**src/rtl/drop_grid_engine.sv**
```systemverilog
// drop_grid_engine: two-player drop-piece game with falling animation, win/draw detection and 16x16 red/green rendering
module drop_grid_engine #(
   parameter int COLS      = 4,
   parameter int ROWS      = 5,
   parameter int CELL_W    = 2,
   parameter int CELL_H    = 3,
   parameter int TICK_DIV  = 2,
   parameter int WIN_LEN   = 4,
   parameter int ALT_TURNS = 1
) (
   input  logic                    clk,
   input  logic                    RST,
   input  logic                    drop_req,
   input  logic [$clog2(COLS)-1:0] drop_col,
   input  logic                    drop_player,
   output logic                    busy,
   output logic                    rejected,
   output logic                    landed,
   output logic                    turn,
   output logic [1:0]              winner,
   output logic                    game_over,
   output logic [15:0][15:0]       RedPixels,
   output logic [15:0][15:0]       GrnPixels
);
   localparam int CW     = $clog2(COLS);
   localparam int RW     = $clog2(ROWS);
   localparam int TW     = TICK_DIV > 1 ? $clog2(TICK_DIV) : 1;
   localparam int PITCH  = CELL_W + 1;
   localparam int GRID_X = COLS * PITCH;
   localparam int GRID_Y = ROWS * CELL_H;

   typedef enum logic [1:0] {IDLE, FALL, LAND, CHECK} state_t;

   state_t          state, state_n;
   logic [COLS-1:0] occ [ROWS];
   logic [COLS-1:0] ply [ROWS];
   logic [COLS-1:0] mine [ROWS];
   logic [RW-1:0]   row;
   logic [CW-1:0]   col;
   logic            player;
   logic [TW-1:0]   tick;
   logic            can_drop, accept, refuse, wrap, below_free, falling, win;
   logic [ROWS*COLS*4-1:0] lines;
   logic [15:0][15:0] grid, red_n, grn_n;

   assign can_drop   = !game_over && int'(drop_col) < COLS && !occ[0][drop_col];
   assign wrap       = tick == TW'(TICK_DIV - 1);
   assign below_free = int'(row) + 1 < ROWS && !occ[row + RW'(1)][col];
   assign falling    = state == FALL || state == LAND;
   assign win        = |lines;

   // State register; reset also discards any falling piece
   always_ff @(posedge clk) begin
      state <= RST ? IDLE : state_n;
   end

   // Next state plus the accept/refuse strobes taken from IDLE
   always_comb begin
      state_n = state;
      accept  = 1'b0;
      refuse  = 1'b0;
      case (state)
         IDLE: begin
            accept  = drop_req && can_drop;
            refuse  = drop_req && !can_drop;
            state_n = accept ? FALL : IDLE;
         end
         FALL:    state_n = wrap && !below_free ? LAND : FALL;
         LAND:    state_n = CHECK;
         default: state_n = IDLE;
      endcase
   end

   // Falling piece, board contents, turn and game status
   always_ff @(posedge clk) begin
      if (RST) begin
         occ       <= '{default: '0};
         ply       <= '{default: '0};
         row       <= '0;
         col       <= '0;
         player    <= 1'b0;
         tick      <= '0;
         busy      <= 1'b0;
         rejected  <= 1'b0;
         landed    <= 1'b0;
         turn      <= 1'b0;
         winner    <= 2'b00;
         game_over <= 1'b0;
      end else begin
         busy     <= accept ? 1'b1 : (state == LAND ? 1'b0 : busy);
         rejected <= refuse;
         landed   <= state == LAND;
         if (accept) begin
            col    <= drop_col;
            player <= ALT_TURNS != 0 ? turn : drop_player;
            row    <= '0;
            tick   <= '0;
         end
         if (state == FALL) begin
            tick <= wrap ? '0 : tick + TW'(1);
            if (wrap && below_free) row <= row + RW'(1);
         end
         if (state == LAND) begin
            occ[row][col] <= 1'b1;
            ply[row][col] <= player;
            if (ALT_TURNS != 0) turn <= !turn;
         end
         if (state == CHECK) begin
            if (win) begin
               winner    <= player ? 2'b10 : 2'b01;
               game_over <= 1'b1;
            end else if (&occ[0]) begin
               game_over <= 1'b1;
            end
         end
      end
   end

   // Every line of WIN_LEN cells that fits on the board, from each start cell in four directions
   for (genvar r = 0; r < ROWS; r++) begin : g_r
      assign mine[r] = occ[r] & (player ? ply[r] : ~ply[r]);
      for (genvar c = 0; c < COLS; c++) begin : g_c
         for (genvar d = 0; d < 4; d++) begin : g_d
            localparam int DR = d == 0 ? 0 : 1;
            localparam int DC = d == 1 ? 0 : (d == 3 ? -1 : 1);
            localparam int ER = r + (WIN_LEN - 1) * DR;
            localparam int EC = c + (WIN_LEN - 1) * DC;
            if (ER < ROWS && EC >= 0 && EC < COLS) begin : g_fit
               logic [WIN_LEN-1:0] bits;
               for (genvar k = 0; k < WIN_LEN; k++) begin : g_k
                  assign bits[k] = mine[r + k * DR][c + k * DC];
               end
               assign lines[(r * COLS + c) * 4 + d] = &bits;
            end else begin : g_none
               assign lines[(r * COLS + c) * 4 + d] = 1'b0;
            end
         end
      end
   end

   // Per-pixel mapping: grid lines in both colours, cells coloured by owner or by the falling piece
   for (genvar y = 0; y < 16; y++) begin : g_y
      for (genvar x = 0; x < 16; x++) begin : g_x
         localparam bit ON_GRID = y <= GRID_Y && x <= GRID_X && (x % PITCH == 0 || y == GRID_Y);
         localparam bit IN_CELL = y < GRID_Y && x < GRID_X && x % PITCH != 0;
         assign grid[y][x] = ON_GRID;
         if (IN_CELL) begin : g_cell
            localparam int R = y / CELL_H;
            localparam int C = x / PITCH;
            logic here;
            assign here        = falling && row == RW'(R) && col == CW'(C);
            assign red_n[y][x] = (occ[R][C] && !ply[R][C]) || (here && !player);
            assign grn_n[y][x] = (occ[R][C] && ply[R][C]) || (here && player);
         end else begin : g_other
            assign red_n[y][x] = ON_GRID;
            assign grn_n[y][x] = ON_GRID;
         end
      end
   end

   // Pixel arrays refresh every cycle; reset shows the bare grid straight away
   always_ff @(posedge clk) begin
      RedPixels <= RST ? grid : red_n;
      GrnPixels <= RST ? grid : grn_n;
   end
endmodule

```
**config.mk**
```make
export PLATFORM = ihp-sg13g2
export DESIGN_NAME = drop_grid_engine
export DESIGN_NICKNAME = d
export VERILOG_FILES = /design/src/rtl/drop_grid_engine.sv
export SDC_FILE = /design/constraint.sdc
export NUM_CORES = 1
export LEC_CHECK = 0
export BUFFER_PORTS_ARGS = -buffer_cell sg13g2_buf_4
export CAP_MARGIN = 20
export CORE_MARGIN = 20
export CORE_UTILIZATION = 45
export CTS_CLUSTER_DIAMETER = 150
export DETAILED_ROUTE_END_ITERATION = 8
export GPL_TIMING_DRIVEN = 0
export PLACE_DENSITY = 0.9
export SLEW_MARGIN = 20
export SYNTH_ARGS = -nofsm -noshare
export SYNTH_HDL_FRONTEND = slang
export SYNTH_SLANG_ARGS = --single-unit
```
**constraint.sdc**
```tcl
create_clock -name clk -period 1.9 [get_ports clk]
set_clock_uncertainty 0.05 [all_clocks]
set_input_delay 0.38 -clock clk [delete_from_list [all_inputs] [get_ports clk]]
set_output_delay 0.38 -clock clk [all_outputs]
set_load 0.01 [all_outputs]
```
**ihp-sg13g2_excerpts/config.mk**
```make
# Some lines of ihp-sg13g2/config.mk
# The design's config.mk overrides what is set with ?=.
export DONT_USE_CELLS += \
sg13g2_lgcp_1 \
sg13g2_sighold \
sg13g2_slgcp_1 \
sg13g2_dfrbp_2
export IO_PLACER_V ?= Metal2
export IO_PLACER_H ?= Metal3
export MIN_ROUTING_LAYER    ?= Metal2
export MAX_ROUTING_LAYER    ?= Metal5
```
**ihp-sg13g2_excerpts/tech.lef**
```lef
# Some lines of ihp-sg13g2/lef/sg13g2_tech.lef
LAYER Metal2
  TYPE ROUTING ;
  DIRECTION VERTICAL ;
  PITCH 0.48 ;
  WIDTH 0.20 ;
END Metal2
LAYER Metal3
  TYPE ROUTING ;
  DIRECTION HORIZONTAL ;
  PITCH 0.42 ;
  WIDTH 0.20 ;
END Metal3
LAYER Metal4
  TYPE ROUTING ;
  DIRECTION VERTICAL ;
  PITCH 0.48 ;
  WIDTH 0.20 ;
END Metal4
LAYER Metal5
  TYPE ROUTING ;
  DIRECTION HORIZONTAL ;
  PITCH 0.42 ;
  WIDTH 0.20 ;
END Metal5
# Some lines of ihp-sg13g2/lef/sg13g2_stdcell.lef
SITE CoreSite
  CLASS CORE ;
  SIZE 0.48 BY 3.78 ;
END CoreSite
```
**ihp-sg13g2_excerpts/setRC.tcl**
```tcl
# Some lines of ihp-sg13g2/setRC.tcl
# Resistance in kohm and capacitance in pF, per um of wire. Final timing uses extracted values instead.
set_layer_rc -layer Metal2 -resistance 2.53519E-03 -capacitance 1.69121E-04
set_layer_rc -layer Metal3 -resistance 1.54329E-03 -capacitance 1.82832E-04
set_layer_rc -layer Metal4 -resistance 6.31424E-04 -capacitance 1.66454E-04
set_layer_rc -layer Metal5 -resistance 6.84051E-04 -capacitance 8.57431E-05
set_wire_rc -signal -resistance 2.07259E-03 -capacitance 1.73072E-04
set_wire_rc -clock -resistance 2.48603E-03 -capacitance 1.44812E-04
```
**ihp-sg13g2_excerpts/cells.lib**
```liberty
/* Parts of the Liberty data used for synthesis and timing (excerpt, values as in the source). It
   holds, for a selection of cell families, the type with the most instances after synthesis of run
   1. It also covers part of the worst setup path after layout of run 1. Some of that path's arcs
   have their delay table, in full. Where several tables fit an arc's edges, the slowest sets its
   delay; tables that set no delay on this path are left out. Everything else is left out. */
/* ihp-sg13g2/lib/sg13g2_stdcell_typ_1p20V_25C.lib */
library (sg13g2_stdcell_typ_1p20V_25C) {
  delay_model : table_lookup;
  capacitive_load_unit (1,pf);
  leakage_power_unit : "1pW";
  time_unit : "1ns";
  voltage_unit : "1V";
  nom_temperature : 25;
  nom_voltage : 1.2;
  operating_conditions (sg13g2_stdcell_typ_1p20V_25C) {
    process : 1;
    temperature : 25;
    voltage : 1.2;
  }
  lu_table_template (TIMING_DELAY_7x7ds1) {
    variable_1 : input_net_transition;
    variable_2 : total_output_net_capacitance;
  }
  cell (sg13g2_a22oi_1) {
    area : 10.8486;
    pin (Y) {
      direction : "output";
      function : "!((A1*A2)+(B1*B2))";
      max_capacitance : 0.3;
      timing () {
        related_pin : "B2";
        timing_sense : negative_unate;
        timing_type : combinational;
        when : "(A1 * !A2)";
        cell_fall (TIMING_DELAY_7x7ds1) {
          index_1 ("0.0186, 0.0966, 0.174, 0.3294, 0.6408, 1.263, 2.5074");
          index_2 ("0.001, 0.0234, 0.039, 0.0648, 0.108, 0.18, 0.3");
          values ( \
            "0.0346027, 0.128508, 0.192537, 0.297978, 0.474808, 0.768829, 1.25867", \
            "0.0598503, 0.170419, 0.23514, 0.340913, 0.517417, 0.811947, 1.30177", \
            "0.0741788, 0.206527, 0.275347, 0.382694, 0.559502, 0.853616, 1.34394", \
            "0.0935818, 0.263053, 0.343488, 0.461037, 0.642365, 0.936887, 1.42612", \
            "0.1207, 0.346919, 0.449692, 0.590871, 0.795374, 1.10384, 1.59528", \
            "0.156251, 0.466003, 0.601299, 0.786018, 1.0386, 1.39681, 1.92503", \
            "0.202641, 0.623543, 0.812434, 1.06019, 1.39482, 1.84742, 2.47895" \
          );
        }
      }
    }
    pin (A1) {
      direction : "input";
      capacitance : 0.00310361;
    }
    pin (A2) {
      direction : "input";
      capacitance : 0.00309569;
    }
    pin (B1) {
      direction : "input";
      capacitance : 0.00303787;
    }
    pin (B2) {
      direction : "input";
      capacitance : 0.00301539;
    }
  }
  cell (sg13g2_buf_1) {
    area : 7.2576;
    cell_leakage_power : 110.317;
    pin (X) {
      direction : "output";
      function : "A";
      max_capacitance : 0.3;
      timing () {
        related_pin : "A";
        timing_sense : positive_unate;
        timing_type : combinational;
        cell_rise (TIMING_DELAY_7x7ds1) {
          index_1 ("0.0186, 0.0966, 0.174, 0.3294, 0.6408, 1.263, 2.5074");
          index_2 ("0.001, 0.0234, 0.039, 0.0648, 0.108, 0.18, 0.3");
          values ( \
            "0.0497009, 0.115315, 0.158891, 0.230819, 0.350969, 0.551218, 0.884669", \
            "0.0829743, 0.149228, 0.192875, 0.26469, 0.385024, 0.585176, 0.91895", \
            "0.103788, 0.170779, 0.214343, 0.286279, 0.406452, 0.606907, 0.940268", \
            "0.132908, 0.202704, 0.246186, 0.317797, 0.437829, 0.63809, 0.971759", \
            "0.172056, 0.249008, 0.292117, 0.363637, 0.483223, 0.683356, 1.01661", \
            "0.224761, 0.315172, 0.358203, 0.429152, 0.5489, 0.747993, 1.08054", \
            "0.295565, 0.406667, 0.45348, 0.525325, 0.64542, 0.845755, 1.1786" \
          );
        }
      }
    }
    pin (A) {
      direction : "input";
      capacitance : 0.00226339;
    }
  }
  cell (sg13g2_dfrbpq_1) {
    area : 48.9888;
    cell_leakage_power : 510.516;
    pin (Q) {
      direction : "output";
      function : "IQ";
      max_capacitance : 0.3;
    }
    pin (CLK) {
      direction : "input";
      capacitance : 0.00276968;
    }
    pin (D) {
      direction : "input";
      capacitance : 0.00141962;
    }
    pin (RESET_B) {
      direction : "input";
      capacitance : 0.00508666;
    }
    ff (IQ,IQN) {
      clear : "RESET_B'";
      clocked_on : "CLK";
      next_state : "D";
    }
  }
  cell (sg13g2_nor2_1) {
    area : 7.2576;
    cell_leakage_power : 82.9235;
    pin (Y) {
      direction : "output";
      function : "!(A+B)";
      max_capacitance : 0.3;
      timing () {
        related_pin : "B";
        timing_sense : negative_unate;
        timing_type : combinational;
        cell_rise (TIMING_DELAY_7x7ds1) {
          index_1 ("0.0186, 0.0966, 0.174, 0.3294, 0.6408, 1.263, 2.5074");
          index_2 ("0.001, 0.0234, 0.039, 0.0648, 0.108, 0.18, 0.3");
          values ( \
            "0.0354437, 0.167884, 0.257977, 0.406183, 0.654438, 1.06774, 1.75696", \
            "0.0583183, 0.203188, 0.293381, 0.442158, 0.690831, 1.10461, 1.79402", \
            "0.0706742, 0.236449, 0.327929, 0.476635, 0.725244, 1.14, 1.82824", \
            "0.0875366, 0.294866, 0.395804, 0.54924, 0.798443, 1.21217, 1.90141", \
            "0.110238, 0.382659, 0.507416, 0.682432, 0.944948, 1.36212, 2.05097", \
            "0.139966, 0.503209, 0.664244, 0.885028, 1.19355, 1.64636, 2.34522", \
            "0.178398, 0.659607, 0.878351, 1.16965, 1.5666, 2.11326, 2.89652" \
          );
        }
      }
    }
    pin (A) {
      direction : "input";
      capacitance : 0.00304068;
    }
    pin (B) {
      direction : "input";
      capacitance : 0.00291906;
    }
  }
}
```
== The excerpt's cells in the synthesized netlist of run 1 ==
{| class="wikitable"
|+ Cells by type
! library cell !! count !! area of all instances (µm²)
|-
| buf_1 || 514 || 3730.4
|-
| dfrbpq_1 || 96 || 4702.9
|-
| nor2_1 || 86 || 624.2
|-
| a22oi_1 || 46 || 499.0
|-
| other types (28) || 278 || 2984.7
|-
| all cells || 1020 || 12541.2
|}

== Worst setup path after layout of run 1, arc by arc ==
Extracted parasitics: loads include the wires, and delays are computed at the effective capacitance, not at the whole load.

* Path kind: flip-flop to flip-flop
* Clock arrival at the launching flip-flop: 0.2871 ns

{| class="wikitable"
|+ Arc by arc
! library cell !! arc !! edge in and out !! wire delay to the input (ns) !! slew at the input (ns) !! output load (pF) !! cell delay (ns)
|-
| dfrbpq_1 || CLK->Q || rise->rise || 0.0000 || 0.0286 || 0.0055 || 0.1741
|-
| buf_2 || A->X || rise->rise || 0.0001 || 0.0331 || 0.0377 || 0.1187
|-
| buf_2 || A->X || rise->rise || 0.0011 || 0.0857 || 0.0161 || 0.1116
|-
| buf_1 || A->X || rise->rise || 0.0002 || 0.0450 || 0.0449 || 0.1863
|-
| buf_2 || A->X || rise->rise || 0.0003 || 0.1876 || 0.0250 || 0.1590
|-
| buf_1 || A->X || rise->rise || 0.0002 || 0.0648 || 0.0554 || 0.2242
|-
| o21ai_1 || B1->Y || rise->fall || 0.0009 || 0.2300 || 0.0215 || 0.2046
|-
| nor2_1 || A->Y || fall->rise || 0.0006 || 0.1782 || 0.0234 || 0.2322
|-
| a22oi_1 || B2->Y || rise->fall || 0.0003 || 0.2132 || 0.0088 || 0.1287
|-
| nor2_1 || B->Y || fall->rise || 0.0002 || 0.1074 || 0.0042 || 0.0810
|}

* Arrival time: 1.9115 ns
* Data required time: 2.0238 ns
* Path slack: 0.1124 ns

==> out/qor.txt, run 1 <==
outcome: finished with violations
violated checks: max-fanout violations
fin area: 19800 um^2
gr ovfl total: 0
f_max: 559 MHz
post-synthesis register bit count: 96
core footprint: 27100 um^2
CTS Sinks: 96
Max H-tree Level: 4
post-synthesis sequential area ratio: 37.5%
I/O pin count: 525
wl on Metal2: 22400 um
FP Rows: 43
first-pass GRT wire length: 61400 um
final hold violation count: 0
Req. time, crit path: 2.02 ns
DR top layer: Metal5
Clock transition at path regs: 0.03 ns
clock tree from TritonCTS: built
ANT nets after route: 0
setup TNS: 0 ns
RD Place Congestion: 0.659
Filler Cells Inserted: 1266
# diodes: 0
layout cell share with drive strength beyond 1: 17.4%
initial antenna violation count: 0
first drt pass iteration count: 5
CTS Buf Count: 17
DRT Wirelength: 45500 um
clock latency on the worst-skew pair: 0.31 ns
fin crit share: 94.1%
Well Taps: 0
Die Y: 207 um
share of the synthesized area in the top cell type: 37.5%
Total Die Area: 42800 um^2
dpl cell area: 19100 um^2
maximum VDD drop: 3.87 mV
post-synth top area cell: dfrbpq_1
Worst setup SP type: flip-flop
CTS Buffer Depth: 2
Metal4 wire len: 3570 um
endpoints failing setup: 0
minimum clock period: 1.79 ns
Netlist cell types: 32
most frequent cells in the layout: buf_1, tiehi, buf_4
P_leak: 610 nW
# nets final: 1692
Crit Path Max Fanout: 8
Hold WC Path Type: in2reg
cell area after synthesis: 12500 um^2
largest net degree at the start of global routing: 17
Area growth, synth to finish: 57.9%
CTS root buffer: buf_8
Pwr Total: 5.04 mW
DR WL/cell: 27.0 um
Vias/cell: 4.55
initial DRC count: 556
max-fanout violation count: 1
headroom to the max-slew limit: 88.8%
vias: 7656
Pwr per Cell Area: 255 nW/um^2
total track usage: 13.4%
pin slew with the least headroom to its limit: 0.281 ns
Residual DRC: 0
Worst Path Arrival: 1.91 ns
kind of critical path: reg2reg
vias in the first global route: 6786
Metal3 WL: 19300 um
synthesis warning total: 1
Slew Viols, Final: 0
Die W: 207 um
Worst setup EP type: flip-flop
synth top area cells: dfrbpq_1, buf_1, nor2_1
Synth Instances: 1020
Final HPWL DP: 40400 um
max-cap viol count: 0
commonest non-fill, non-tap cell in the layout: buf_1
Post-CTS Repair Setup Buffers: 0
Initial Util: 46.3%
count of input and output buffers: 250
RSZ-0062 raised after global routing: no
average cell area after synthesis: 12.3 um^2
cell type report:
cell class                 instances  area (um^2)  area share [%]
sequential                        96         4700            23.7
multi-input combinational        352         3570            18.0
tie                              368         2670            13.5
clock buffer                      17          749            3.78
timing repair buffer             281         3860            19.5
buffer                           537         4080            20.6
inverter                          33          181           0.916
synthesized netlist by cell type, drive strengths merged:
master and number:
nand3 24, inv 33, a21oi 56, nand2 19, nand4 18, mux4 5, mux2 14, a21o 13
a22oi 46, a221oi 3, nand3b 3, and2 7, tielo 1, nor3 10, nor4 8, and4 8
nor2 86, tiehi 1, buf 537, xnor2 4, and3 3, nand2b 6, o21ai 8, nor2b 10
or4 1, dfrbpq 96
metal layers:
layer   vias to the layer above  global-route usage (%)
Metal1                     3881                       -
Metal2                     3267                    33.5
Metal3                      475                    20.1
Metal4                       33                    1.51
Metal5                        -                  0.0494
cells by family (layout without fill, tap and decap cells):
logic type,Yosys count,after routing,share of synthesized area [%]
buf+inv,570,868,33.9
other cells,2,368,0.116
mux,19,19,3.54
xor+xnor,4,4,0.463
compound gates,126,126,10.3
simple gates,203,203,14.2
flops,96,96,37.5
metrics by stage:
step / setup slack (ns) / hold slack, ns / cells / utilization (%)
after floorplan: 0.571 / 0.249 / 1386 / -
after global placement: 0.411 / 0.246 / 1636 / 69.5
after detailed placement: 0.0864 / 0.265 / 1667 / 70.4
after CTS: 0.0384 / 0.198 / 1684 / 73.1
after global routing: 0.0449 / 0.148 / 1684 / 73.2
final: 0.112 / 0.197 / 1684 / 73.2
report_power, final:
group / total, mW / switching, mW / internal [mW]
combinational: 0.437 / 0.294 / 0.143
sequential: 2.75 / 0.00580 / 2.75
clock: 1.85 / 0.592 / 1.26
worst paths after layout:
check,from,endpoint,slack [ns],cells after the start
hold reg to reg,busy,busy,0.26,2
hold / removal,drop_req,rejected,0.20,3
setup reg to reg,player,GrnPixels[21],0.11,9
setup / recovery,player,GrnPixels[21],0.11,9
registers in the layout, indices dropped and copies added (netlist names), 2 cells and up:
name,count
GrnPixels,20
RedPixels,20
col,2
occ,20
ply,20
row,3
state,2
winner,2
worst max-delay path: stages, from the launching register on:
cell,delay (ns)
dfrbpq_1,0.17
buf_2,0.12
buf_2,0.11
buf_1,0.19
buf_2,0.16
buf_1,0.22
o21ai_1,0.20
nor2_1,0.23
a22oi_1,0.13
nor2_1,0.08
what timing repair did:
action / in CTS / in global routing
endpoints found under the setup margin: 0 / 6
hold buffers: 0 / 0
hold endpoints to repair: 0 / 0
resized for setup: 0 / 1
No activity file was read; power rests on OpenSTA's default activity.
==> run 2: changes to the inputs <==
--- a/config.mk
+++ b/config.mk
@@ -12,7 +12,9 @@
 export CTS_CLUSTER_DIAMETER = 150
 export DETAILED_ROUTE_END_ITERATION = 8
 export GPL_TIMING_DRIVEN = 0
+export MAX_ROUTING_LAYER = Metal4
 export PLACE_DENSITY = 0.9
+export SETUP_SLACK_MARGIN = 0.05
 export SLEW_MARGIN = 20
 export SYNTH_ARGS = -nofsm -noshare
 export SYNTH_HDL_FRONTEND = slang
==> out/qor.txt, run 2 (synthesis gave the netlist of run 1 again) <==
CTS Buf Count: 17 (unchanged)
Vias/cell: 4.55 (+0.10%)
headroom to the max-slew limit: 88.1% (-0.70 points)
max-cap viol count: 0 (unchanged)
Well Taps: 0 (unchanged)
Clock Power Share: 36.7% (about the same)
Filler Cells Inserted: 1266 (unchanged)
sequential share of power: 54.6% (about the same)
f_max: 544 MHz (-2.8%)
Die W: 207 um (unchanged)
setup TNS: 0 ns (unchanged)
FP Rows: 43 (unchanged)
Metal3 WL: 19500 um (+1.5%)
kind of critical path: reg2reg
ANT nets after route: 0 (unchanged)
fin crit share: 96.8% (+2.7 points)
wl on Metal2: 22800 um (+1.4%)
Worst setup SP type: flip-flop
Max H-tree Level: 4 (unchanged)
outcome: finished with violations
Pwr Total: 5.05 mW (about the same)
Clock transition at path regs: 0.03 ns (about the same)
most frequent cells in the layout: buf_1, tiehi, buf_4
core footprint: 27100 um^2 (unchanged)
clock latency on the worst-skew pair: 0.31 ns (about the same)
# nets final: 1692 (unchanged)
first drt pass iteration count: 4 (-1)
Slew Viols, Final: 0 (unchanged)
Pwr per Cell Area: 255 nW/um^2 (about the same)
minimum clock period: 1.84 ns (+0.0518 ns)
maximum VDD drop: 5.06 mV (+31%)
Comb power frac: 8.7% (about the same)
gr ovfl total: 0 (unchanged)
vias in the first global route: 6826 (+0.59%)
Residual DRC: 0 (unchanged)
RD Place Congestion: 0.836 (+27%)
I/O pin count: 525 (unchanged)
cts hold-fix bufs: 0 (unchanged)
final hold violation count: 0 (unchanged)
Worst setup EP type: flip-flop
Hold WC Path Type: in2reg
CTS Buffer Depth: 2 (unchanged)
Total Die Area: 42800 um^2 (unchanged)
pin slew with the least headroom to its limit: 0.298 ns (+0.0174 ns)
Final HPWL DP: 40400 um (unchanged)
first-pass GRT wire length: 61600 um (+0.35%)
largest net degree at the start of global routing: 17 (unchanged)
initial DRC count: 526 (-5.4%)
DRT Wirelength: 45600 um (+0.27%)
P_leak: 610 nW (unchanged)
commonest non-fill, non-tap cell in the layout: buf_1
Net Sw Frac: 17.7% (+0.047 points)
Worst Path Arrival: 1.97 ns (+0.06 ns)
violated checks: max-fanout violations
DR WL/cell: 27.1 um (+0.27%)
Crit Path Max Fanout: 8 (unchanged)
max-fanout violation count: 1 (unchanged)
total track usage: 18.6% (+5.2 points)
P_sw: 894 uW (+0.32%)
CTS root buffer: buf_8
# diodes: 0 (unchanged)
count of input and output buffers: 250 (unchanged)
Die Y: 207 um (unchanged)
Internal Power: 4.15 mW (about the same)
footprint of the multi-input gates: 3570 um^2 (unchanged)
CTS Sinks: 96 (unchanged)
layout cell share with drive strength beyond 1: 17.4% (unchanged)
Initial Util: 46.3% (unchanged)
storage element area: 4700 um^2 (unchanged)
Metal4 wire len: 3360 um (-6.0%)
clock tree from TritonCTS: built
Area growth, synth to finish: 57.9% (unchanged)
initial antenna violation count: 0 (unchanged)
Req. time, crit path: 2.03 ns (about the same)
RSZ-0062 raised after global routing: no
vias: 7664 (+0.10%)
endpoints failing setup: 0 (unchanged)
==> run 2: what timing repair did <==
item                                   4_1_cts  5_1_grt
endpoints found under the hold margin        0        0
gates resized for setup                      1        0
setup buffers                                0        0
setup endpoints to repair                    2        0
==> run 2: routing by layer <==
layer	share of wire [%]	up-vias	track usage, %
Metal1	-	3877	-
Metal2	50	3327	33.6
Metal3	43	460	20.1
Metal4	7.4	0	1.50
Metal5	0	-	-
==> run 2: final timing paths <==
check	slack (ns)	cells after the start	startpoint	endpoint
max	0.06	9	player	GrnPixels[24]
min	0.20	3	drop_req	rejected
max reg2reg	0.06	9	player	GrnPixels[24]
min reg2reg	0.26	2	busy	busy
==> run 2: stage by stage <==
stage	worst slack (ns)	hold WS, ns	area [um^2]	utilization (%)	instances
finish	0.0605	0.202	19800	73.2	1684
floorplan	0.571	0.249	15200	-	1386
global route	0.0523	0.148	19800	73.2	1684
global placement	0.411	0.246	18800	69.5	1636
CTS	0.130	0.198	19800	73.2	1684
detailed placement	0.0864	0.265	19100	70.4	1667
==> run 2: cell type report <==
cell class,count,area share (%)
tie cells,368,13.5
flip-flops and latches,96,23.7
inverters,33,0.916
repair buffers,281,19.5
multi-input cells,352,18.0
plain buffers,537,20.6
clock buffers,17,3.78
==> run 2: power by group through the flow <==
stage	Clock, mW	Sequential [mW]	Combinational [mW]
2_1_floorplan	0	2.78	0.302
3_3_place_gp	0	2.78	0.346
3_5_place_dp	0	2.78	0.361
4_1_cts	1.88	2.75	0.361
5_1_grt	1.96	2.75	0.479
6_report	1.85	2.75	0.439
==> run 2: critical path, cell delays in order (launching register included) <==
cell,delay [ns]
dfrbpq_1,0.18
buf_2,0.12
buf_2,0.11
buf_1,0.19
buf_2,0.16
buf_1,0.23
o21ai_1,0.22
nor2_1,0.25
a22oi_1,0.12
nor2_1,0.08
==> run 3: changes to the inputs <==
--- a/config.mk
+++ b/config.mk
@@ -15,7 +15,7 @@
 export MAX_ROUTING_LAYER = Metal4
 export PLACE_DENSITY = 0.9
 export SETUP_SLACK_MARGIN = 0.05
-export SLEW_MARGIN = 20
+export SLEW_MARGIN = 10
 export SYNTH_ARGS = -nofsm -noshare
 export SYNTH_HDL_FRONTEND = slang
 export SYNTH_SLANG_ARGS = --single-unit
==> constraint.sdc (replaced) <==
create_clock -name clk -period 1.7 [get_ports clk]
set_clock_uncertainty 0.05 [all_clocks]
set_input_delay 0.085 -clock clk [delete_from_list [all_inputs] [get_ports clk]]
set_output_delay 0.085 -clock clk [all_outputs]
set_load 0.01 [all_outputs]
==> out/qor.txt, run 3 (synthesis gave the netlist of run 1 again) <==
minimum clock period: 1.65 ns (-0.192 ns)
first drt pass iteration count: 5 (+1)
Residual DRC: 0 (unchanged)
# diodes: 0 (unchanged)
FF-to-FF path depth: 9 (unchanged)
max-fanout violation count: 1 (unchanged)
DR WL/cell: 27.2 um (+0.25%)
f_max: 607 MHz (+12%)
pre-CTS WS: -0.114 ns (-0.200 ns)
kind of critical path: reg2reg
CTS Buffer Depth: 2 (unchanged)
crit-path cells: buf_2 -> buf_2 -> buf_2 -> buf_2 -> buf_2 -> buf_1 -> buf_1 -> nand3_1 -> a21oi_1
fin crit share: 96.9% (+0.11 points)
Max stage delay cell, worst path: buf_1
worst stage delay on the critical path: 0.25 ns (about the same)
reg-to-reg setup timing slack: 0.05 ns (about the same)
first-pass GRT wire length: 61800 um (+0.23%)
Final HPWL DP: 40400 um (unchanged)
Die Y: 207 um (unchanged)
Worst Hold End: col[0]
P_leak: 610 nW (-0.14%)
Reg-to-Reg Start: player
CTS root buffer: buf_8
# nets final: 1695 (+0.18%)
WHS Path Cells: 3 (unchanged)
placed cells: 1667 (unchanged)
Die W: 207 um (unchanged)
RD Place Congestion: 0.836 (unchanged)
final hold violation count: 0 (unchanged)
violated checks: max-fanout violations
clock tree from TritonCTS: built
endpoints failing setup: 0 (unchanged)
CTS Buf Count: 17 (unchanged)
Max H-tree Level: 4 (unchanged)
Worst Path Arrival: 1.77 ns (-0.20 ns)
Slew Viols, Final: 0 (unchanged)
setup TNS: 0 ns (unchanged)
Req. time, crit path: 1.82 ns (-0.21 ns)
PnR worst setup slack: 0.0522 ns (-0.00832 ns)
reg2reg end: ply[18]
CTS Sinks: 96 (unchanged)
layout cell share with drive strength beyond 1: 18.0% (+0.62 points)
clock latency on the worst-skew pair: 0.31 ns (about the same)
initial DRC count: 536 (+1.9%)
headroom to the max-slew limit: 89.0% (+0.90 points)
outcome: finished with violations
Total Die Area: 42800 um^2 (unchanged)
Initial Util: 46.3% (unchanged)
Pwr per Cell Area: 284 nW/um^2 (+11%)
Vias/cell: 4.57 (+0.40%)
maximum VDD drop: 4.32 mV (-15%)
Crit Path Max Fanout: 8 (unchanged)
largest net degree at the start of global routing: 17 (unchanged)
count of input and output buffers: 250 (unchanged)
gr ovfl total: 0 (unchanged)
Clock transition at path regs: 0.03 ns (about the same)
crit-path most repeated cell: buf_2
vias: 7708 (+0.57%)
ANT nets after route: 0 (unchanged)
vias in the first global route: 6864 (+0.56%)
FP Rows: 43 (unchanged)
total track usage: 18.6% (+0.041 points)
pin slew with the least headroom to its limit: 0.276 ns (-0.0225 ns)
Worst setup EP type: flip-flop
max-cap viol count: 0 (unchanged)
Area growth, synth to finish: 58.4%
Hold WC Path Type: in2reg
most frequent cells in the layout: buf_1, tiehi, buf_4
DRT Wirelength: 45800 um (+0.43%)
Final Non-Filler Cells: 1687 (+0.18%)
core footprint: 27100 um^2 (unchanged)
Worst setup SP type: flip-flop
I/O pin count: 525 (unchanged)
Well Taps: 0 (unchanged)
RSZ-0062 raised after global routing: yes
hold_sp: drop_col[0]
initial antenna violation count: 0 (unchanged)
commonest non-fill, non-tap cell in the layout: buf_1
==> run 3: cell count changes in the layout (fill, tap and decap cells not counted), sizes merged <==
cell | previous run | this run
buf | 835 | 837
dlygate4sd3 | 0 | 1
==> run 3: cell type report <==
type	instances	area, um^2
plain buffers	537	4080
repair buffers	284	3910
clock buffers	17	749
tie cells	368	2670
fillers	1254	7200
inverters	33	181
multi-input cells	352	3580
flip-flops and latches	96	4700
==> run 3: metrics by stage <==
stage	hold slack, ns	cell area, um^2	power (mW)	utilization [%]
2_1_floorplan	0.136	15200	3.44	-
3_3_place_gp	0.211	18800	3.49	69.5
3_5_place_dp	0.209	19100	3.51	70.4
4_1_cts	0.00653	19900	5.58	73.4
5_1_grt	0.0318	19900	5.80	73.4
6_report	0.0213	19900	5.64	73.4
==> run 3: power by group <==
part | switching (mW) | total (mW) | internal [mW]
clock network | 0.664 | 2.07 | 1.41
logic | 0.330 | 0.491 | 0.161
registers | 0.00654 | 3.08 | 3.07
total | 1.00 | 5.64 | 4.64
==> run 3: how the worst max path moves through the flow <==
stage / cells after the start / slack, ns / from / endpoint
after floorplan: 8 / 0.37 / row[0] / row[1]
after global placement: 8 / 0.21 / row[0] / row[1]
after detailed placement: 10 / -0.11 / row[0] / GrnPixels[232]
after CTS: 10 / 0.06 / row[0] / GrnPixels[232]
after global routing: 9 / 0.04 / player / GrnPixels[21]
final: 9 / 0.05 / player / ply[18]
==> run 3: routing by layer <==
metal   vias up  wire, um  GRT usage (%)
Metal1     3883         -              -
Metal2     3324     22600           33.5
Metal3      501     19600           20.1
Metal4        0      3640           1.70
Metal5        -         0              -
==> run 3: critical path, delay by kind of cell, from the launching register on <==
| kind | cells | cell delay, ns |
|---|---|---|
| buffers and inverters | 7 | 1.08 |
| DFF | 1 | 0.17 |
| and+or+nand+nor | 1 | 0.13 |
| AOI/OAI and AO/OA | 1 | 0.10 |
==> run 3: what timing repair did <==
action,CTS,global route
gates resized for setup,9,4
endpoints found under the hold margin,1,0
setup endpoints to repair,33,15
hold buffers,1,0
setup buffers,2,0
pin swaps,1,0
